The PDK used here is ASAP7 with modified .lib files: the timing, capacitance and power values were changed, while the .lef, .gds and wire RC files are unchanged. All results below are for the modified .lib, and differ from what the original PDK gives.

[src/rtl/snn_pkg.sv]
// Shared types and constants for the SNN timestep scheduler.
// Status-bit positions match the config-register read mux.
package snn_pkg;

  localparam int SNN_STEP_W = 32;

  localparam int STAT_BUSY_BIT    = 0;
  localparam int STAT_DONE_BIT    = 1;
  localparam int STAT_CFG_ERR_BIT = 2;
  localparam int STAT_TMO_ERR_BIT = 3;

  typedef enum logic [2:0] {
    S_IDLE,
    S_CLEAR,
    S_SPIKE,
    S_LSTART,
    S_LWAIT,
    S_STEP_END
  } sched_state_t;

endpackage

[src/rtl/snn_timestep_scheduler_watchdog.sv]
// Per-layer watchdog: loaded on layer start, counts while waiting.
// Built only when SNN_SCHED_TIMEOUT_EN is defined.
module snn_sched_watchdog #(
  parameter int LIMIT = 1024
) (
  input  logic clk_i,
  input  logic rst_ni,
  input  logic load_i,
  input  logic en_i,
  output logic expire_o
);

  localparam int W = $clog2(LIMIT + 1) + 1;

  logic [W-1:0] cnt_q;

  // Load with 1 so the layer-start cycle counts toward the limit.
  always_ff @(posedge clk_i) begin
    if (!rst_ni) begin
      cnt_q <= '0;
    end else if (load_i) begin
      cnt_q <= W'(1);
    end else if (en_i && !expire_o) begin
      cnt_q <= cnt_q + W'(1);
    end
  end

  assign expire_o = en_i && (cnt_q >= W'(LIMIT - 1));

endmodule

[src/rtl/snn_timestep_scheduler.sv]
// Inference-run sequencer: clear, then per timestep spike-advance and layers.
// Optional per-layer watchdog enabled by SNN_SCHED_TIMEOUT_EN.
module snn_timestep_scheduler
  import snn_pkg::*;
#(
  parameter int NUM_LAYERS     = 2,
  parameter int STEP_W         = SNN_STEP_W,
  parameter int TIMEOUT_CYCLES = 1024
) (
  input  logic                  S_AXI_ACLK,
  input  logic                  S_AXI_ARESETN,
  input  logic                  start,
  input  logic                  stop,
  input  logic [STEP_W-1:0]     num_steps,
  input  logic                  mem_sel,
  input  logic [NUM_LAYERS-1:0] layer_done,
  output logic                  neuron_clr,
  output logic                  spike_step,
  output logic [NUM_LAYERS-1:0] layer_start,
  output logic                  busy,
  output logic                  done,
  output logic                  cfg_err,
  output logic                  timeout_err,
  output logic [STEP_W-1:0]     step_count
);

  localparam int IW = (NUM_LAYERS > 1) ? $clog2(NUM_LAYERS) : 1;
  localparam logic [IW-1:0] LAST = IW'(NUM_LAYERS - 1);

  sched_state_t          state_q;
  logic [IW-1:0]         idx_q;
  logic [STEP_W-1:0]     steps_q;
  logic [STEP_W-1:0]     cnt_q;
  logic [STEP_W-1:0]     cnt_d;
  logic [NUM_LAYERS-1:0] ls_q;
  logic                  clr_q;
  logic                  spk_q;
  logic                  busy_q;
  logic                  done_q;
  logic                  cfg_q;
  logic                  tmo_q;
  logic                  wd_expire;

  assign cnt_d = cnt_q + STEP_W'(1);

`ifdef SNN_SCHED_TIMEOUT_EN
  snn_sched_watchdog #(
    .LIMIT(TIMEOUT_CYCLES)
  ) u_wd (
    .clk_i   (S_AXI_ACLK),
    .rst_ni  (S_AXI_ARESETN),
    .load_i  (state_q == S_LSTART),
    .en_i    (state_q == S_LWAIT),
    .expire_o(wd_expire)
  );
`else
  assign wd_expire = 1'b0;
`endif

  always_ff @(posedge S_AXI_ACLK) begin
    if (!S_AXI_ARESETN) begin
      state_q <= S_IDLE;
      idx_q   <= '0;
      steps_q <= '0;
      cnt_q   <= '0;
      ls_q    <= '0;
      clr_q   <= 1'b0;
      spk_q   <= 1'b0;
      busy_q  <= 1'b0;
      done_q  <= 1'b0;
      cfg_q   <= 1'b0;
      tmo_q   <= 1'b0;
    end else begin
      clr_q <= 1'b0;
      spk_q <= 1'b0;
      ls_q  <= '0;
      if (state_q != S_IDLE && stop) begin
        state_q <= S_IDLE;
        busy_q  <= 1'b0;
      end else begin
        unique case (state_q)
          S_IDLE: begin
            if (start && !stop) begin
              if (mem_sel) begin
                cfg_q <= 1'b1;
              end else if (num_steps == '0) begin
                done_q <= 1'b1;
              end else begin
                steps_q <= num_steps;
                cnt_q   <= '0;
                done_q  <= 1'b0;
                cfg_q   <= 1'b0;
                tmo_q   <= 1'b0;
                busy_q  <= 1'b1;
                clr_q   <= 1'b1;
                state_q <= S_CLEAR;
              end
            end
          end
          S_CLEAR: begin
            spk_q   <= 1'b1;
            state_q <= S_SPIKE;
          end
          S_SPIKE: begin
            idx_q   <= '0;
            ls_q    <= NUM_LAYERS'(1);
            state_q <= S_LSTART;
          end
          S_LSTART: begin
            state_q <= S_LWAIT;
          end
          S_LWAIT: begin
            if (layer_done[idx_q]) begin
              if (idx_q == LAST) begin
                state_q <= S_STEP_END;
              end else begin
                idx_q   <= idx_q + IW'(1);
                ls_q    <= NUM_LAYERS'(1) << (idx_q + IW'(1));
                state_q <= S_LSTART;
              end
            end else if (wd_expire) begin
              tmo_q   <= 1'b1;
              busy_q  <= 1'b0;
              state_q <= S_IDLE;
            end
          end
          S_STEP_END: begin
            cnt_q <= cnt_d;
            if (cnt_d == steps_q) begin
              done_q  <= 1'b1;
              busy_q  <= 1'b0;
              state_q <= S_IDLE;
            end else begin
              spk_q   <= 1'b1;
              state_q <= S_SPIKE;
            end
          end
          default: begin
            busy_q  <= 1'b0;
            state_q <= S_IDLE;
          end
        endcase
      end
    end
  end

  assign neuron_clr  = clr_q;
  assign spike_step  = spk_q;
  assign layer_start = ls_q;
  assign busy        = busy_q;
  assign done        = done_q;
  assign cfg_err     = cfg_q;
  assign timeout_err = tmo_q;
  assign step_count  = cnt_q;

endmodule

[config.mk]
export PLATFORM = asap7
export DESIGN_NAME = snn_timestep_scheduler
export DESIGN_NICKNAME = d
export VERILOG_FILES = /design/src/rtl/snn_pkg.sv /design/src/rtl/snn_timestep_scheduler_watchdog.sv /design/src/rtl/snn_timestep_scheduler.sv
export SDC_FILE = /design/constraint.sdc
export NUM_CORES = 1
export LEC_CHECK = 0
export BUFFER_PORTS_ARGS = -buffer_cell BUFx2_ASAP7_75t_R
export CAP_MARGIN = 15
export CORE_MARGIN = 2
export CORE_UTILIZATION = 40
export CORNER = TC
export DETAILED_ROUTE_END_ITERATION = 12
export SETUP_SLACK_MARGIN = 40.0
export SYNTH_ARGS = -nofsm -noshare
export SYNTH_HDL_FRONTEND = slang
export SYNTH_SLANG_ARGS = --single-unit
export TC_NLDM_LIB_FILES = /design/modified/asap7sc7p5t_AO_RVT_TT_nldm_211120.lib /design/modified/asap7sc7p5t_INVBUF_RVT_TT_nldm_220122.lib /design/modified/asap7sc7p5t_OA_RVT_TT_nldm_211120.lib /design/modified/asap7sc7p5t_SIMPLE_RVT_TT_nldm_211120.lib /design/modified/asap7sc7p5t_SEQ_RVT_TT_nldm_220123.lib
export TNS_END_PERCENT = 10
[constraint.sdc]
# times in ps, capacitances in fF
create_clock -name S_AXI_ACLK -period 520 [get_ports S_AXI_ACLK]
set_clock_uncertainty 15 [all_clocks]
set_input_delay 78 -clock S_AXI_ACLK [delete_from_list [all_inputs] [get_ports S_AXI_ACLK]]
set_output_delay 78 -clock S_AXI_ACLK [all_outputs]
set_load 2 [all_outputs]
[asap7_excerpts/config.mk]
# Some lines of asap7/config.mk
# A value set with ?= is a default, which the design's own settings replace.
export DONT_USE_CELLS          = *x1p*_ASAP7* *xp*_ASAP7*
export DONT_USE_CELLS          += SDF* ICG*
export IO_PLACER_H             ?= M4
export IO_PLACER_V             ?= M5
export PLACE_DENSITY ?= 0.60
export MIN_ROUTING_LAYER       ?= M2
export MIN_CLK_ROUTING_LAYER   ?= M4
export MAX_ROUTING_LAYER       ?= M7
[asap7_excerpts/tech.lef]
# Some lines of asap7/lef/asap7_tech_1x_201209.lef
LAYER M1
  TYPE ROUTING ;
  DIRECTION VERTICAL ;
  PITCH 0.036 ;
  WIDTH 0.018 ;
END M1
LAYER M2
  TYPE ROUTING ;
  DIRECTION HORIZONTAL ;
  WIDTH 0.018 ;
  PITCH 0.045 0.036 ;
END M2
LAYER M3
  TYPE ROUTING ;
  DIRECTION VERTICAL ;
  PITCH 0.036 ;
  WIDTH 0.018 ;
END M3
LAYER M4
  TYPE ROUTING ;
  DIRECTION HORIZONTAL ;
  PITCH 0.048 ;
  WIDTH 0.024 ;
END M4
LAYER M5
  TYPE ROUTING ;
  DIRECTION VERTICAL ;
  PITCH 0.048 ;
  WIDTH 0.024 ;
END M5
LAYER M6
  TYPE ROUTING ;
  DIRECTION HORIZONTAL ;
  PITCH 0.064 ;
  WIDTH 0.032 ;
END M6
LAYER M7
  TYPE ROUTING ;
  DIRECTION VERTICAL ;
  PITCH 0.064 ;
  WIDTH 0.032 ;
  TYPE ROUTING ;
  DIRECTION VERTICAL ;
END M7
# Some lines of asap7/lef/asap7sc7p5t_28_R_1x_220121a.lef
SITE asap7sc7p5t
  CLASS CORE ;
  SIZE 0.054 BY 0.270 ;
END asap7sc7p5t
[asap7_excerpts/setRC.tcl]
# Some lines of asap7/setRC.tcl
# Resistance in kohm and capacitance in fF, per um of wire. Final timing uses extracted values instead.
set_layer_rc -layer M2 -resistance 4.62311E-02 -capacitance 1.84542E-01
set_layer_rc -layer M3 -resistance 3.63251E-02 -capacitance 1.53955E-01
set_layer_rc -layer M4 -resistance 2.03083E-02 -capacitance 1.89434E-01
set_layer_rc -layer M5 -resistance 1.93005E-02 -capacitance 1.71593E-01
set_layer_rc -layer M6 -resistance 1.18619E-02 -capacitance 1.76146E-01
set_layer_rc -layer M7 -resistance 1.25311E-02 -capacitance 1.47030E-01
set_wire_rc -signal -resistance 3.23151E-02 -capacitance 1.73323E-01
set_wire_rc -clock -resistance 5.13971E-02 -capacitance 1.44549E-01
[asap7_excerpts/modified/cells.lib]
/* modified .lib (not the original values) */
/* An excerpt, not the whole library; the values are the modified ones that the flow read. It holds,
   for a selection of cell families, the type with the most total area after synthesis of run 1.
   Some cells of the worst setup path after synthesis of run 1 are included. Some of that path's
   arcs have their delay table, with only the index points near the path's slews and loads. The
   other tables are samples, cut to their first index points. All files have the units and
   conditions of the first. Other cells, attributes and tables are omitted. */
/* /design/modified/asap7sc7p5t_AO_RVT_TT_nldm_211120.lib (modified) */
library (asap7sc7p5t_AO_RVT_TT_nldm_211120) {
  delay_model : table_lookup;
  capacitive_load_unit (1,ff);
  leakage_power_unit : "1pW";
  time_unit : "1ps";
  voltage_unit : "1V";
  nom_voltage : 0.7;
  lu_table_template (delay_template_7x7_x1) {
    variable_1 : input_net_transition;
    variable_2 : total_output_net_capacitance;
  }
  cell (AO21x1_ASAP7_75t_R) {
    area : 0.08748;
    leakage_power () {
      value : 225.679;
    }
    pin (Y) {
      direction : output;
      function : "(A1 * A2) + (B)";
      max_capacitance : 46.08;
      timing () {
        related_pin : "A1";
        timing_sense : positive_unate;
        timing_type : combinational;
        cell_rise (delay_template_7x7_x1) {
          index_1 ("5, 10");
          index_2 ("0.72, 1.44, 2.88");
          values ( \
            "19.0162, 22.7486, 29.5307", \
            "20.2798, 24.0104, 30.7863" \
          );
        }
      }
    }
    pin (A1) {
      direction : input;
      capacitance : 0.43926;
    }
    pin (A2) {
      direction : input;
      capacitance : 0.450316;
    }
    pin (B) {
      direction : input;
      capacitance : 0.450882;
    }
  }
}
/* /design/modified/asap7sc7p5t_INVBUF_RVT_TT_nldm_220122.lib (modified) */
library (asap7sc7p5t_INVBUF_RVT_TT_nldm_211120) {
  lu_table_template (delay_template_7x7_x1) {
    variable_1 : input_net_transition;
    variable_2 : total_output_net_capacitance;
  }
  power_lut_template (power_template_7x7_x1) {
    variable_1 : input_transition_time;
    variable_2 : total_output_net_capacitance;
  }
  cell (BUFx2_ASAP7_75t_R) {
    area : 0.0729;
    leakage_power () {
      value : 279.673;
    }
    pin (Y) {
      direction : output;
      function : "A";
      max_capacitance : 92.16;
      internal_power () {
        related_pin : "A";
        rise_power (power_template_7x7_x1) {
          index_1 ("5, 10");
          index_2 ("1.44, 2.88, 5.76");
          values ( \
            "0.184221, 0.19303, 0.200986", \
            "0.180357, 0.188435, 0.197444" \
          );
        }
      }
    }
    pin (A) {
      direction : input;
      capacitance : 0.507565;
    }
  }
  cell (BUFx6f_ASAP7_75t_R) {
    area : 0.1458;
    pin (Y) {
      direction : output;
      function : "A";
      max_capacitance : 184.32;
      timing () {
        related_pin : "A";
        timing_sense : positive_unate;
        timing_type : combinational;
        cell_fall (delay_template_7x7_x1) {
          index_1 ("10, 20, 40");
          index_2 ("2.88, 5.76, 11.52");
          values ( \
            "15.3866, 17.3445, 20.6221", \
            "18.4965, 20.4266, 23.7046", \
            "23.7281, 25.754, 29.1459" \
          );
        }
      }
    }
    pin (A) {
      direction : input;
      capacitance : 1.14273;
    }
  }
  cell (INVx1_ASAP7_75t_R) {
    area : 0.04374;
    leakage_power () {
      value : 116.642;
    }
    pin (Y) {
      direction : output;
      function : "!A";
      max_capacitance : 46.08;
      timing () {
        related_pin : "A";
        timing_sense : negative_unate;
        timing_type : combinational;
        cell_rise (delay_template_7x7_x1) {
          index_1 ("5, 10");
          index_2 ("0.72, 1.44");
          values ( \
            "8.49579, 12.1047", \
            "10.7002, 14.2876" \
          );
        }
      }
    }
    pin (A) {
      direction : input;
      capacitance : 0.51454;
    }
  }
}
/* /design/modified/asap7sc7p5t_OA_RVT_TT_nldm_211120.lib (modified) */
library (asap7sc7p5t_OA_RVT_TT_nldm_211120) {
  lu_table_template (delay_template_7x7_x1) {
    variable_1 : input_net_transition;
    variable_2 : total_output_net_capacitance;
  }
  power_lut_template (power_template_7x7_x1) {
    variable_1 : input_transition_time;
    variable_2 : total_output_net_capacitance;
  }
  cell (OA211x2_ASAP7_75t_R) {
    area : 0.11664;
    leakage_power () {
      value : 213.902;
    }
    pin (Y) {
      direction : output;
      function : "(A1 * B * C) + (A2 * B * C)";
      max_capacitance : 92.16;
      internal_power () {
        related_pin : "C";
        when : "(!A1 * A2 * B)";
        rise_power (power_template_7x7_x1) {
          index_1 ("5, 10");
          index_2 ("1.44, 2.88, 5.76");
          values ( \
            "0.346657, 0.358044, 0.372592", \
            "0.343026, 0.354669, 0.370217" \
          );
        }
      }
    }
    pin (A1) {
      direction : input;
      capacitance : 0.444164;
    }
    pin (A2) {
      direction : input;
      capacitance : 0.470386;
    }
    pin (B) {
      direction : input;
      capacitance : 0.358369;
    }
    pin (C) {
      direction : input;
      capacitance : 0.368053;
    }
  }
  cell (OA21x2_ASAP7_75t_R) {
    area : 0.10206;
    pin (Y) {
      direction : output;
      function : "(A1 * B) + (A2 * B)";
      max_capacitance : 92.16;
      timing () {
        related_pin : "A1";
        timing_sense : positive_unate;
        timing_type : combinational;
        cell_fall (delay_template_7x7_x1) {
          index_1 ("10, 20");
          index_2 ("1.44, 2.88");
          values ( \
            "22.354, 25.4483", \
            "24.6, 27.6907" \
          );
        }
      }
    }
    pin (A1) {
      direction : input;
      capacitance : 0.504762;
    }
    pin (A2) {
      direction : input;
      capacitance : 0.532251;
    }
    pin (B) {
      direction : input;
      capacitance : 0.521115;
    }
  }
}
/* /design/modified/asap7sc7p5t_SIMPLE_RVT_TT_nldm_211120.lib (modified) */
library (asap7sc7p5t_SIMPLE_RVT_TT_nldm_211120) {
  lu_table_template (delay_template_7x7_x1) {
    variable_1 : input_net_transition;
    variable_2 : total_output_net_capacitance;
  }
  cell (AND3x1_ASAP7_75t_R) {
    area : 0.08748;
    leakage_power () {
      value : 129.98;
    }
    pin (Y) {
      direction : output;
      function : "(A * B * C)";
      max_capacitance : 46.08;
    }
    pin (A) {
      direction : input;
      capacitance : 0.460009;
    }
    pin (B) {
      direction : input;
      capacitance : 0.431352;
    }
    pin (C) {
      direction : input;
      capacitance : 0.430786;
    }
  }
  cell (AND3x2_ASAP7_75t_R) {
    area : 0.10206;
    pin (Y) {
      direction : output;
      function : "(A * B * C)";
      max_capacitance : 92.16;
      timing () {
        related_pin : "C";
        timing_sense : positive_unate;
        timing_type : combinational;
        cell_fall (delay_template_7x7_x1) {
          index_1 ("10, 20");
          index_2 ("1.44, 2.88");
          values ( \
            "22.412, 25.8174", \
            "26.714, 30.1075" \
          );
        }
      }
    }
    pin (A) {
      direction : input;
      capacitance : 0.460557;
    }
    pin (B) {
      direction : input;
      capacitance : 0.429628;
    }
    pin (C) {
      direction : input;
      capacitance : 0.455609;
    }
  }
  cell (NAND2x1_ASAP7_75t_R) {
    area : 0.08748;
    leakage_power () {
      value : 144.152;
    }
    pin (Y) {
      direction : output;
      function : "(!A) + (!B)";
      max_capacitance : 46.08;
      timing () {
        related_pin : "A";
        timing_sense : negative_unate;
        timing_type : combinational;
        cell_rise (delay_template_7x7_x1) {
          index_1 ("5, 10");
          index_2 ("0.72, 1.44");
          values ( \
            "8.82053, 11.3401", \
            "10.2786, 12.8809" \
          );
        }
      }
    }
    pin (A) {
      direction : input;
      capacitance : 0.990183;
    }
    pin (B) {
      direction : input;
      capacitance : 0.990331;
    }
  }
  cell (NOR2x1_ASAP7_75t_R) {
    area : 0.08748;
    leakage_power () {
      value : 118.17;
    }
    pin (Y) {
      direction : output;
      function : "(!A * !B)";
      max_capacitance : 46.08;
      timing () {
        related_pin : "A";
        timing_sense : negative_unate;
        timing_type : combinational;
        cell_rise (delay_template_7x7_x1) {
          index_1 ("5, 10, 20");
          index_2 ("0.72, 1.44, 2.88");
          values ( \
            "8.9263, 11.6247, 16.9406", \
            "10.3724, 13.0921, 18.4357", \
            "12.6685, 15.6948, 21.067" \
          );
        }
      }
    }
    pin (A) {
      direction : input;
      capacitance : 0.75102;
    }
    pin (B) {
      direction : input;
      capacitance : 0.762885;
    }
  }
  cell (OR4x1_ASAP7_75t_R) {
    area : 0.10206;
    leakage_power () {
      value : 145.676;
    }
    pin (Y) {
      direction : output;
      function : "(A) + (B) + (C) + (D)";
      max_capacitance : 46.08;
    }
    pin (A) {
      direction : input;
      capacitance : 0.482902;
    }
    pin (B) {
      direction : input;
      capacitance : 0.447003;
    }
    pin (C) {
      direction : input;
      capacitance : 0.443699;
    }
    pin (D) {
      direction : input;
      capacitance : 0.459458;
    }
  }
  cell (OR5x1_ASAP7_75t_R) {
    area : 0.11664;
    pin (Y) {
      direction : output;
      function : "(A) + (B) + (C) + (D) + (E)";
      max_capacitance : 46.08;
      timing () {
        related_pin : "C";
        timing_sense : positive_unate;
        timing_type : combinational;
        cell_fall (delay_template_7x7_x1) {
          index_1 ("5, 10, 20");
          index_2 ("0.72, 1.44, 2.88");
          values ( \
            "45.6169, 50.4296, 58.1137", \
            "46.7796, 51.5737, 59.2801", \
            "48.9315, 53.7407, 61.4553" \
          );
        }
      }
    }
    pin (A) {
      direction : input;
      capacitance : 0.418495;
    }
    pin (B) {
      direction : input;
      capacitance : 0.38043;
    }
    pin (C) {
      direction : input;
      capacitance : 0.379085;
    }
    pin (D) {
      direction : input;
      capacitance : 0.379595;
    }
    pin (E) {
      direction : input;
      capacitance : 0.409815;
    }
  }
  cell (TIELOx1_ASAP7_75t_R) {
    area : 0.04374;
    leakage_power () {
      value : 1.75493;
    }
    pin (L) {
      direction : output;
      function : "0";
    }
  }
  cell (XNOR2x2_ASAP7_75t_R) {
    area : 0.16038;
    leakage_power () {
      value : 333.517;
    }
    pin (Y) {
      direction : output;
      function : "(A * B) + (!A * !B)";
      max_capacitance : 92.16;
      timing () {
        related_pin : "A";
        timing_sense : positive_unate;
        timing_type : combinational;
        when : "B";
        cell_rise (delay_template_7x7_x1) {
          index_1 ("5, 10");
          index_2 ("1.44, 2.88");
          values ( \
            "29.7177, 34.733", \
            "31.2845, 36.2992" \
          );
        }
      }
    }
    pin (A) {
      direction : input;
      capacitance : 0.992108;
    }
    pin (B) {
      direction : input;
      capacitance : 0.959155;
    }
  }
}
/* /design/modified/asap7sc7p5t_SEQ_RVT_TT_nldm_220123.lib (modified) */
library (asap7sc7p5t_SEQ_RVT_TT_nldm_220123) {
  lu_table_template (delay_template_7x7) {
    variable_1 : input_net_transition;
    variable_2 : total_output_net_capacitance;
  }
  power_lut_template (passive_power_template_7x1) {
    variable_1 : input_transition_time;
  }
  cell (DFFHQNx1_ASAP7_75t_R) {
    area : 0.2916;
    leakage_power () {
      value : 434.203;
    }
    pin (QN) {
      direction : output;
      function : "IQN";
      max_capacitance : 46.08;
      timing () {
        related_pin : "CLK";
        timing_sense : non_unate;
        timing_type : rising_edge;
        cell_fall (delay_template_7x7) {
          index_1 ("5, 10");
          index_2 ("0.72, 1.44");
          values ( \
            "44.4886, 49.6165", \
            "46.1926, 51.3192" \
          );
        }
      }
    }
    pin (CLK) {
      direction : input;
      capacitance : 0.460494;
      internal_power () {
        when : "(!D * !QN)";
        fall_power (passive_power_template_7x1) {
          index_1 ("5, 10, 20");
          values ( \
            "0.74025, 0.735822, 0.728213" \
          );
        }
      }
    }
    pin (D) {
      direction : input;
      capacitance : 0.542057;
    }
    ff (IQN,IQNN) {
      clocked_on : "CLK";
      next_state : "!D";
    }
  }
}
# results with the modified .lib
### Word-level counts from Yosys, hierarchy flattened

Cells that the tools add are included.

| operators by class | value |
|---|---|
| add/subtract/negate cells | 2 |
| equal/unequal tests | 12 |
| $lt $le $gt $ge | 1 |
| $mul | 0 |
| bitwise gates (word level) | 7 |
| divide/modulo/power cells | 0 |
| shift-type cells | 1 |
| multiplexer cells | 34 |
| reduce and logical (&&, ||, !) cells | 18 |

Operators with widths:

| cell | number |
|---|---|
| two-way mux 32 bit | 3 |
| case mux 32 bit (2 select lines) | 1 |
| adder 32 x 1 -> 32 bit, second input constant | 1 |
| == test 32 bit | 1 |
| logical NOT 32 bit | 1 |
| AND reduction 5 bit | 4 |
| case mux 3 bit (6 select lines) | 1 |
| two-way mux 1 bit | 16 |
| two-way mux 3 bit | 5 |
| != test 2 bit, second input constant | 6 |
| AND reduction 4 bit | 2 |
| NOT 1 bit | 7 |
| == test 3 x 2 -> 1 bit, second input constant | 2 |
| == test 3 bit, second input constant | 2 |
| two-way mux 2 bit | 3 |
| case mux 1 bit (2 select lines) | 3 |
| OR reduction 5 bit | 1 |
| case mux 2 bit (2 select lines) | 1 |
| nonzero test 2 bit | 2 |
| OR reduction 4 bit | 1 |
| == test 3 x 1 -> 1 bit, second input constant | 1 |
| logical NOT 3 bit | 1 |
| case mux 1 bit (3 select lines) | 1 |
| AND reduction 3 bit | 1 |
| 7 further kinds | 8 |

| storage, ports and cells | value |
|---|---|
| register bits | 75 |
| input bits | 39 |
| ROM bits | 0 |
| latch bits | 0 |
| memories kept | 0 |
| output and inout bits | 40 |
| word-level logic and storage cells | 85 |
| bits in writable memories | 0 |

### Depth between registers and ports, before layout

Gate-level depths: netlist of run 1.

| logic depth | value |
|---|---|
| depth in word-level cells | 5 |
| gate-level depth with buffers | 13 |
| depth with buffers taken out | 8 |

### Worst setup path before layout of run 1

OpenSTA, ideal clock, no wires.

| timing | value |
|---|---|
| path type | register -> register |
| start | reg cnt_q[2], in the netlist step_count[2] |
| end | reg state_q[1] |
| data required time | 499.8 ps |
| setup slack | 56.8 ps |
| buffers on the path | 3 |
| stages on the path, launching flop included | 12 |
| period minus slack after synthesis | 463.2 ps |
| data arrival time | 442.9 ps |
| setup time | 5.2 ps |
| cells stage by stage | DFFHQNx1 > BUFx6f > OR5x1 > BUFx3 > OR4x2 > BUFx6f > OA21x2 > OR4x1 > OR5x1 > OR4x1 > OR5x1 > AND3x2 |

| on the way | value |
|---|---|
| word-level cells in the longest chain between the ends | 4 |

RTL lines:

| element | RTL line | source |
|---|---|---|
| start: declaration | snn_timestep_scheduler.sv:33 | `logic [STEP_W-1:0] cnt_q;` |
| start signal: assignment | snn_timestep_scheduler.sv:128 | `cnt_q <= cnt_d;` |
| adder 32 x 1 -> 32 bit | snn_timestep_scheduler.sv:44 | `assign cnt_d = cnt_q + STEP_W'(1);` |
| == test 32 bit | snn_timestep_scheduler.sv:129 | `if (cnt_d == steps_q) begin` |
| two-way mux 2 bit | snn_timestep_scheduler.sv:129 |  |
| case mux 3 bit (6 select lines) | snn_timestep_scheduler.sv:81 | `unique case (state_q)` |
| end signal: assignment | snn_timestep_scheduler.sv:78 | `state_q <= S_IDLE;` |
| end signal: assignment | snn_timestep_scheduler.sv:132 | `state_q <= S_IDLE;` |
| end signal: assignment | snn_timestep_scheduler.sv:135 | `state_q <= S_SPIKE;` |
| end: declaration | snn_timestep_scheduler.sv:30 | `sched_state_t state_q;` |

Every way passes these cells.
A chain may end at the register's enable or synchronous reset.

### Worst setup path after layout of run 1

| timing | value |
|---|---|
| start | reg cnt_q[0], in the netlist step_count[0] |
| end | reg state_q[1] |

The elaborated chain is that of the path after synthesis.

### Use of the excerpt's cells after synthesis of run 1

Instances and area:

| cell type | number | area (sq um) |
|---|---|---|
| DFFHQNx1 | 75 | 21.870 |
| BUFx2 | 71 | 5.176 |
| OA211x2 | 43 | 5.016 |
| NAND2x1 | 49 | 4.287 |
| XNOR2x2 | 22 | 3.528 |
| OR4x1 | 33 | 3.368 |
| OA21x2 | 27 | 2.756 |
| AO21x1 | 29 | 2.537 |
| INVx1 | 53 | 2.318 |
| NOR2x1 | 23 | 2.012 |
| AND3x1 | 20 | 1.750 |
| OR5x1 | 11 | 1.283 |
| BUFx6f | 2 | 0.292 |
| AND3x2 | 1 | 0.102 |
| TIELOx1 | 1 | 0.044 |
| other types (18) | 129 | 15.090 |
| all cells | 589 | 71.427 |

### Slew, load and delay along the worst setup path after synthesis of run 1

OpenSTA, ideal clock, no wires.

| start of the path | value |
|---|---|
| path type | register -> register |
| clock arrival at the launching flip-flop | 0.0 ps |

Arcs:

| cell type | pins | transitions | input transition (ps) | load (fF) | cell delay (ps) | arrival at the output (ps) |
|---|---|---|---|---|---|---|
| DFFHQNx1 | CLK to QN | rise to fall | 0.0 | 1.14 | 45.8 | 45.8 |
| BUFx6f | A to Y | fall to fall | 21.9 | 4.91 | 20.4 | 66.2 |
| OR5x1 | C to Y | fall to fall | 9.1 | 0.60 | 45.8 | 111.9 |
| BUFx3 | A to Y | fall to fall | 16.2 | 5.19 | 22.5 | 134.4 |
| OR4x2 | B to Y | fall to fall | 14.2 | 3.78 | 55.2 | 189.6 |
| BUFx6f | A to Y | fall to fall | 27.3 | 6.50 | 22.8 | 212.4 |
| OA21x2 | A1 to Y | fall to fall | 10.9 | 0.44 | 20.4 | 232.8 |
| OR4x1 | C to Y | fall to fall | 7.3 | 0.41 | 36.8 | 269.6 |
| OR5x1 | E to Y | fall to fall | 12.5 | 0.46 | 48.1 | 317.7 |
| OR4x1 | D to Y | fall to fall | 15.1 | 2.76 | 51.7 | 369.4 |
| OR5x1 | E to Y | fall to fall | 29.6 | 0.45 | 51.1 | 420.5 |
| AND3x2 | C to Y | fall to fall | 15.0 | 0.54 | 22.4 | 442.9 |

| at the end point | value |
|---|---|
| data arrival time | 442.9 ps |
| data required time | 499.8 ps |
| setup slack | 56.8 ps |

# results with the modified .lib
==> results of run 1 <==
through the flow:
step,power [mW],util [%],area [sq um]
final,0.452,46.7,80.4
after global routing,0.461,46.7,80.4
after CTS,0.452,45.8,78.8
after detailed placement,0.310,44.0,75.8
after global placement,0.309,44.0,75.8
after floorplan,0.302,-,71.4
how the worst max path moves through the flow:
| stage | start | slack [ps] | depth (start not counted) | end |
|---|---|---|---|---|
| 6_report | step_count[0] | 47 | 10 | state_q[1] |
| 5_1_grt | step_count[0] | 40 | 10 | state_q[1] |
| 4_1_cts | step_count[3] | 41 | 9 | state_q[1] |
| 3_5_place_dp | step_count[6] | 26 | 8 | state_q[1] |
| 3_3_place_gp | step_count[6] | 31 | 8 | state_q[1] |
| 2_1_floorplan | step_count[2] | 57 | 11 | state_q[1] |
cells in the mapped netlist, types with 13 or more instances:
cell / n / area share [%]
OR4x1: 33 / 4.7
AND2x2: 13 / 1.6
XOR2x2: 14 / 3.1
DFFHQNx1: 75 / 31
OR3x1: 29 / 3.6
NAND2x1: 49 / 6.0
NOR2x1: 23 / 2.8
BUFx2: 71 / 7.2
XNOR2x2: 22 / 4.9
OA211x2: 43 / 7.0
AO21x1: 29 / 3.6
OA21x2: 27 / 3.9
AND3x1: 20 / 2.4
OAI21x1: 15 / 2.4
INVx1: 53 / 3.2
power by group:
group	switching [mW]	internal, mW	leakage, nW	total, mW
Combinational	0.0232	0.0441	100	0.0674
Sequential	0.00572	0.229	31.3	0.235
Clock	0.0639	0.0861	6.49	0.150
Total	0.0928	0.359	138	0.452
metal layers:
| metal | up-vias | share of wire (%) | GRT usage (%) |
|---|---|---|---|
| M3 | 340 | 48 | 13.8 |
| M1 | 2121 | - | - |
| M4 | 57 | 8.1 | 2.15 |
| M6 | 0 | 0 | 0 |
| M2 | 2992 | 40 | 16.1 |
| M7 | - | 0 | 0 |
| M5 | 0 | 3.9 | 2.47 |
worst max-delay path, stage by stage (launching register included):
cell      delay, ps
DFFHQNx1         59
OR5x1            59
BUFx3            21
BUFx3            16
OR4x2            62
OR3x1            44
AO32x1           40
XOR2x2           37
OR3x1            41
OR5x1            51
AND3x2           24
flip-flops by register name, indices dropped and copies added (netlist names):
| register | flops |
|---|---|
| step_count | 32 |
| steps_q | 32 |
| neuron_clr | 1 |
| spike_step | 1 |
| state_q | 3 |
| done | 1 |
| cfg_err | 1 |
| busy | 1 |
| layer_start | 2 |
| idx_q | 1 |
repair_timing:
action	4_1_cts	5_1_grt
endpoints found under the setup margin	2	2
resized for setup	2	1
pin swaps	3	9
setup buffers	4	17
cloned	1	1
final cells by class:
class,count,area [sq um]
Inverter,53,2.32
Clock buffer,13,2.03
Tie cell,1,0.0437
Multi-Input combinational cell,385,41.6
Clock inverter,3,0.496
Timing Repair Buffer,118,9.26
Tap cell,96,2.80
Fill cell,916,91.7
Sequential cell,75,21.9
cell families after synthesis:
logic type,Yosys count
compound gates,136
xor+xnor,39
buf+inv,130
flops,75
other cells,1
simple gates,208
==> metrics.md, run 1 <==
| Metric | Value |
|---|---|
| Outcome | `finished clean` |
| WL final | `1.82 mm` |
| Power Dens Cells | `5620 nW/um^2` |
| Via density | `7.41` |
| Xor and xnor area share after synthesis | `8.82%` |
| Number of synthesized register bits | `75` |
| Commonest cells after routing, fill and taps aside | `77 x BUFx2, 75 x DFFHQNx1, 53 x INVx1, 49 x NAND2x1, 43 x OA211x2` |
| Top_reg_cell synth | `DFFHQNx1` |
| Post-route ant nets | `0` |
| CTS tree | `built` |
| Wire length on M4 | `roughly 150 microns` |
| Flop2flop setup slack | `47 ps` |
| Row count | `48` |
| Worst path arrival time | `509 ps` |
| Worst-margin pin slew | `178 ps` |
| Hold Path Depth | `2` |
| Unrepaired setup endpoints after global routing | `no` |
| Fin Setup TNS | `0 ps` |
| Number of buffers added on ports | `77` |
| Ys Warns | `1` |
| Tcrit/Tclk final | `90.9%` |
| Max-Cap Viols | `0` |
| Final slew viol count | `0` |
| Min Tclk post-route | `473 ps` |
| Worst Reg2Reg Path Length in Cells | `10` |
| Synthesized area | `71.4 sq um` |
| F_max | `2110 MHz` |
| Via count | `5510` |
| Instance count of the mapped netlist | `between 500 and 600` |
| Setup violators final | `0` |
| PnR worst setup slack | `47.1 ps` |
| Routed wl M3 | `867 microns` |
| P&R area growth vs syn | `12.6%` |
| Grt total ovfl | `0` |
| Clk Latency, worst-skew pair | `~56 ps` |
| Initial Util | `41.5%` |
| LEAKAGE | `around 140 nW` |
| Syn Nets | `between 600 and 700` |
| Die height | `17.4 microns` |
| Peak supply drop | `2.06 mV` |
| Slew Limit Headroom | `44.4%` |
| First-pass DRT Iterations | `3` |
| HP Class | `input port to register` |
| Wire length on M2 | `734 microns` |
| Cts hold-fix bufs | `0` |
| Core area | `172 sq um` |
| Commonest non-fill, non-tap cell in the layout | `BUFx2` |
| Compound-Gate Fraction of Synth Area | `21.1%` |
| Nets | `682` |
| Hold slack | `approximately 32 ps` |
| Pin count of the biggest net entering global routing | `~60` |
| GPL Wtd Cong | `0.581` |
| Endpoints failing hold | `0` |
| Setup CP Type | `register to register` |
| Placed insts | `around 700` |
| Starting DRT DRC Count | `110` |
| ANT cells | `0` |
| Share of layout cells above drive strength 1 | `41.4%` |
| Fraction of registers with async set/reset | `0%` |
| Clk pin slew, worst setup/hold paths | `23 ps` |
| First-pass GRT wire length | `roughly 2.7 mm` |
| Adder-Cell Fraction of Synth Area | `0%` |
| Synth Area per Inst | `0.121 sq um` |
| WP data required | `556 ps` |
| Root Buffer | `BUFx4` |
| Global Route Usage Sum | `under 10%` |
| Main combinational cell family by area after synthesis | `simple AND/OR/NAND/NOR gates` |
| Largest fanout on the critical path | `8` |
| Hold Startpoint | `num_steps[13]` |
| Number of global-route vias before repair | `about 4.9k` |
| Reg2reg start | `step_count[0]` |
| # IOs | `79` |
| Residual DRC | `0` |
| Die ar. | `301 sq um` |
| Clk buf depth | `2` |
| Hold EP | `steps_q[13]` |
| Mean routed wirelength per cell | `approximately 2.4 microns` |
| Final Non-Filler Cells | `744` |
| Inserted Clock Buffers | `9` |
| Die X | `17.4 microns` |
| Crit path launch type | `register` |
| Dpl ws | `25.9 ps` |
| CP endpoint kind | `register` |
| Seq/Total Area, Yosys | `30.6%` |
| Cell variety after synth | `33` |
| # H-tree levels | `3` |
| Simple-Gate Fraction of Synth Area | `roughly 28%` |
| CTS Sinks | `75` |
| Critical R2R Capture | `state_q[1]` |
| Hpwl dp | `approximately 1.4 mm` |
Note: power is estimated with default switching activity, not from simulation.
==> inputs of run 2 (changes only) <==
ABC_AREA = 1   (was not set)
CAP_MARGIN = 10   (was 15)
# results with the modified .lib
==> metrics.md, run 2 <==
| Metric | Value |
|---|---|
| Outcome | `finished clean` |
| Grt total ovfl | `0` |
| LEAKAGE | `131 nW` |
| Wire length on M4 | `around 200 microns` |
| Peak-usage layer in the global routing report | `M2` |
| HP Class | `input port to register` |
| CTS tree | `built` |
| Instance count of the mapped netlist | `846` |
| Crit-path max cell delay | `roughly 85 ps` |
| Endpoints failing hold | `0` |
| Dpl ws | `111 ps` |
| Root Buffer | `BUFx4` |
| Critical path's most frequent cell | `NAND2x1` |
| PnR worst setup slack | `110 ps` |
| # IOs | `79` |
| Placed insts | `944` |
| PostCTS Resize Cnt | `0` |
| Cell variety after synth | `32` |
| Share of layout cells above drive strength 1 | `23.2%` |
| Pin count of the biggest net entering global routing | `69` |
| Register Area | `21.9 sq um` |
| Routed wl M3 | `871 microns` |
| Synthesized area | `91.5 sq um` |
| Die X | `19.1 microns` |
| Die height | `19.1 microns` |
| Top cell type's share of synthesized area | `roughly a quarter` |
| Hpwl dp | `1.66 mm` |
| Tcrit/Tclk final | `slightly below 80%` |
| Clk buf depth | `2` |
| First-pass GRT wire length | `3.14 mm` |
| Area of the multi-input gates | `57.4 sq um` |
| Commonest non-fill, non-tap cell in the layout | `NAND2x1` |
| Seq pwr share | `51.0%` |
| Biggest area contributors in the synthesized netlist | `DFFHQNx1 24%, NAND2x1 19%, NOR2x1 12%` |
| Setup violators final | `0` |
| Number of global-route vias before repair | `approximately 5.6k` |
| M4 Resource Use GR | `2.38%` |
| Largest fanout on the critical path | `9` |
| Flop2flop setup slack | `110 ps` |
| Synth cell count leaders | `199 x NAND2x1, 128 x NOR2x1, 110 x INVx1` |
| Max-Cap Viols | `0` |
| Total power | `0.494 mW` |
| GPL Wtd Cong | `around 0.57` |
| Global Route Usage Sum | `6.77%` |
| Setup CP Type | `register to register` |
| ANT cells | `0` |
| Wire length on M2 | `about 920 microns` |
| P&R area growth vs syn | `4.76%` |
| Core area | `224 sq um` |
| Fraction of registers with async set/reset | `0%` |
| Clk Latency, worst-skew pair | `56 ps` |
| Number of synthesized register bits | `75` |
| WL final | `2.05 mm` |
| Power Dens Cells | `approximately 5200 nW/um^2` |
| Cts hold-fix bufs | `0` |
| Power share of the combinational group | `25.5%` |
| Slew Limit Headroom | `47.2%` |
| Crit path launch type | `register` |
| Synth Area per Inst | `about 0.11 sq um` |
| F_max | `2440 MHz` |
| M2 Use GR | `17.1%` |
| Via density | `roughly 6.6` |
| Fillers | `1162` |
| WP data required | `about 550 ps` |
| Psw | `0.142 mW` |
| Inserted Clock Buffers | `9` |
| Worst path arrival time | `approximately 440 ps` |
| Post-synth top area cell | `DFFHQNx1` |
| # Post-CTS Setup Buffers | `0` |
| CP cell instances | `NOR2x2 -> NAND2x2 -> NOR3x1 -> NAND2x1 -> INVx1 -> OAI21x1 -> NAND2x1 -> NAND2x1 -> NOR2x1 -> NAND2x1 -> NOR3x2 -> NOR2x1 -> OAI21x1 -> NOR2x2` |
| Top-count cell post-synth | `NAND2x1` |
| Final slew viol count | `0` |
| # H-tree levels | `3` |
| Top_reg_cell synth | `DFFHQNx1` |
| Nets | `884` |
| Starting DRT DRC Count | `116` |
| Post-route ant nets | `0` |
| Mean routed wirelength per cell | `2.13 microns` |
| CTS Sinks | `75` |
| Row count | `55` |
| Peak supply drop | `between 1 and 1.5 mV` |
| Initial Util | `approximately two fifths` |
| Unrepaired setup endpoints after global routing | `no` |
| Residual DRC | `0` |
| CP max-delay cell | `DFFHQNx1` |
| Ys Warns | `1` |
| Min Tclk post-route | `between 400 and 500 ps` |
| Worst-margin pin slew | `roughly 170 ps` |
| M3 Usage GRT | `11.8%` |
| Commonest cells after routing, fill and taps aside | `199 x NAND2x1, 128 x NOR2x1, 110 x INVx1, 77 x BUFx2, 75 x DFFHQNx1` |
| CP endpoint kind | `register` |
| Die ar. | `366 sq um` |
| Seq/Total Area, Yosys | `23.9%` |
| Syn Nets | `885` |
| Clk pin slew, worst setup/hold paths | `24 ps` |
| Clk pwr share | `23.5%` |
| Switching Fraction | `28.8%` |
| Int Power | `about 0.35 mW` |
| Number of buffers added on ports | `77` |
| Fin Setup TNS | `0 ps` |
| Via count | `6372` |
| Final Non-Filler Cells | `960` |
| First-pass DRT Iterations | `3` |
==> run 2: cells by family (layout without fill, tap and decap cells) <==
logic type      count (synthesis)  count (layout)  synth area share (%)
compound gates                134             134                  17.0
xor+xnor                        2               2                 0.350
buf+inv                       210             214                  13.3
flops                          75              75                  23.9
other cells                     1               1                0.0478
simple gates                  424             424                  45.4
==> run 2: final cells by class <==
type,instances,area share (%)
clock buffers,9,0.958
clock inverters,7,1.17
inverters,116,5.40
multi-input cells,560,59.9
flip-flops and latches,75,22.8
well taps,110,3.35
tie cells,1,0.0456
repair buffers,82,6.37
==> run 2: worst max-delay path: cells and delay by family (launching register included) <==
kind            cells  cell delay, ps
simple gates       11             246
flops               1              85
buf+inv             1              19
compound gates      2              28
==> run 2: stage by stage <==
step	utilization (%)	hold WS [ps]	area (sq um)
floorplan	-	35.1	91.5
finish	42.9	23.6	95.9
detailed placement	41.9	39.4	93.8
CTS	42.9	21.3	95.9
global placement	41.9	39.5	93.8
global route	42.9	19.9	95.9
==> run 2: power groups by stage <==
stage	clock (mW)	combinational, mW	sequential [mW]
detailed placement	0	0.126	0.261
global placement	0	0.126	0.261
floorplan	0	0.119	0.257
finish	0.116	0.126	0.252
global route	0.124	0.132	0.253
CTS	0.118	0.127	0.252
==> run 2: per-layer routing <==
layer | vias up | part of all wire [%]
M5 | 0 | 2.8
M2 | 3413 | 45
M1 | 2613 | -
M4 | 47 | 9.8
M6 | 0 | 0
M7 | - | 0
M3 | 299 | 43
==> run 2: worst paths after layout <==
kind | startpoint | cells after the start | end
setup reg to reg | step_count[0] | 14 | state_q[1]
hold reg to reg | done | 1 | done
hold / removal | layer_done[0] | 2 | layer_start[1]
setup / recovery | step_count[0] | 14 | state_q[1]
==> inputs of run 3 (changes only) <==
clock period = 405 ps   (was 520 ps; I/O delays follow)
# results with the modified .lib
==> metrics.md, run 3 (synthesis results as in run 2) <==
| Metric | Value |
|---|---|
| CP endpoint kind | `register` |
| Share of layout cells above drive strength 1 | `30.5%` |
| Power share of the combinational group | `25.1%` |
| Starting DRT DRC Count | `106` |
| Placed cell areas | `about 96 sq um` |
| Clk pin slew, worst setup/hold paths | `24 ps` |
| Endpoints failing hold | `0` |
| Clk buf depth | `2` |
| CP max-delay cell | `DFFHQNx1` |
| Area of the multi-input gates | `58.3 sq um` |
| Setup CP Type | `register to register` |
| Tcrit/Tclk final | `88.4%` |
| CP cell instances | `NOR2x1 -> NAND2x1 -> NOR2x2 -> NAND2x2 -> BUFx3 -> NAND2x1 -> NAND3x1 -> NAND2x1 -> NAND2x1 -> NOR2x1 -> NAND3x1 -> NOR3x2 -> NOR2x1 -> OAI21x1 -> NOR2x2` |
| Min Tclk post-route | `358 ps` |
| Core area | `224 sq um` |
| Row count | `between 50 and 60` |
| Register Area | `21.9 sq um` |
| Psw | `0.181 mW` |
| Int Power | `about 0.54 mW` |
| Clk Latency, worst-skew pair | `57 ps` |
| Initial Util | `between 40% and 50%` |
| Die height | `19.1 microns` |
| Fin Setup TNS | `0 ps` |
| Via count | `6835` |
| Switching Fraction | `25.2%` |
| LEAKAGE | `161 nW` |
| Post-Layout Inst Area | `104 sq um` |
| Commonest non-fill, non-tap cell in the layout | `NAND2x1` |
| # IOs | `79` |
| Setup violators final | `0` |
| Outcome | `finished clean` |
| WP data required | `435 ps` |
| Root Buffer | `BUFx4` |
| Largest fanout on the critical path | `6` |
| Final Non-Filler Cells | `1026` |
| First-pass DRT Iterations | `2` |
| Global Route Usage Sum | `6.86%` |
| Residual DRC | `0` |
| Seq pwr share | `between 40% and 50%` |
| CTS tree | `built` |
| Critical path's most frequent cell | `NAND2x1` |
| Die X | `19.1 microns` |
| Pin count of the biggest net entering global routing | `a little under 70` |
| First-pass GRT wire length | `3.18 mm` |
| P&R area growth vs syn | `13.2%` |
| Crit-path max cell delay | `68 ps` |
| GPL Wtd Cong | `0.568` |
| Worst path arrival time | `388 ps` |
| Peak supply drop | `2.71 mV` |
| Die ar. | `366 sq um` |
| Number of buffers added on ports | `77` |
| Max-Cap Viols | `0` |
| Inserted Clock Buffers | `9` |
| Via density | `6.66` |
| Worst-margin pin slew | `143 ps` |
| Grt total ovfl | `0` |
| Power Dens Cells | `6940 nW/um^2` |
| # H-tree levels | `3` |
| Fillers | `1246` |
| Commonest cells after routing, fill and taps aside | `194 x NAND2x1, 122 x NOR2x1, 110 x INVx1, 77 x BUFx2, 72 x DFFHQNx1` |
| Hpwl dp | `1.69 mm` |
| Post-route ant nets | `0` |
| Nets | `950` |
| Mean routed wirelength per cell | `approximately 2.1 microns` |
| WL final | `~2.2 mm` |
| CTS Sinks | `between 70 and 80` |
| Placed insts | `963` |
| Final slew viol count | `0` |
| Slew Limit Headroom | `55.3%` |
| F_max | `2790 MHz` |
| Crit path launch type | `register` |
| Cts hold-fix bufs | `0` |
| Clk pwr share | `approximately 31%` |
| Unrepaired setup endpoints after global routing | `yes` |
| HP Class | `input port to register` |
| Number of global-route vias before repair | `5881` |
| ANT cells | `0` |
## run 3: per-stage QoR
step           hold slack (ps)  worst slack (ps)  power [mW]  util [%]
6_report                  6.95              46.9       0.720      46.3
5_1_grt                   3.89              35.3       0.738      46.3
4_1_cts                   4.94              41.8       0.715      44.4
3_5_place_dp              37.4              34.7       0.503      42.7
3_3_place_gp              37.9              37.3       0.503      42.7
2_1_floorplan             35.1              49.5       0.483         -
## run 3: worst max-delay path, delay by kind of cell (launching register included)
kind	cells	cell delay, ps
simple gates	13	226
flops	1	68
buf+inv	1	21
compound gates	1	13
## run 3: timing repair
item | in CTS | in global routing
gates cloned | 0 | 0
setup buffers | 9 | 38
endpoints found under the hold margin | 0 | 0
pin swaps | 2 | 22
gates resized for setup | 1 | 18
setup endpoints to repair | 4 | 4
## run 3: area by class of cell
type                    count  area share (%)
tie cells                   1          0.0422
clock inverters             2           0.380
multi-input cells         560            56.3
inverters                 116            5.01
well taps                 110            3.10
flip-flops and latches     75            21.2
clock buffers              14            2.38
repair buffers            148            11.6
## run 3: path summary, 6_finish.rpt
kind	start	to	slack, ps	cells past startpoint
worst max-delay path	step_count[5]	state_q[1]	47	15
worst min register to register	done	done	37	1
worst max register to register	step_count[5]	state_q[1]	47	15
worst min-delay path	layer_done[0]	layer_start[1]	7	2
## run 3: routing by layer
metal	track usage [%]	up-vias	routed length (microns)
M7	0	-	0
M6	0	0	0
M5	1.71	0	49
M4	2.42	47	212
M3	12.5	347	956
M2	16.9	3698	934
M1	-	2743	-
## run 3: power by group through the flow
stage          combinational (mW)  clock (mW)  sequential [mW]
2_1_floorplan               0.153           0            0.330
3_3_place_gp                0.171           0            0.332
3_5_place_dp                0.171           0            0.332
4_1_cts                     0.174       0.221            0.319
5_1_grt                     0.189       0.228            0.320
6_report                    0.181       0.219            0.319
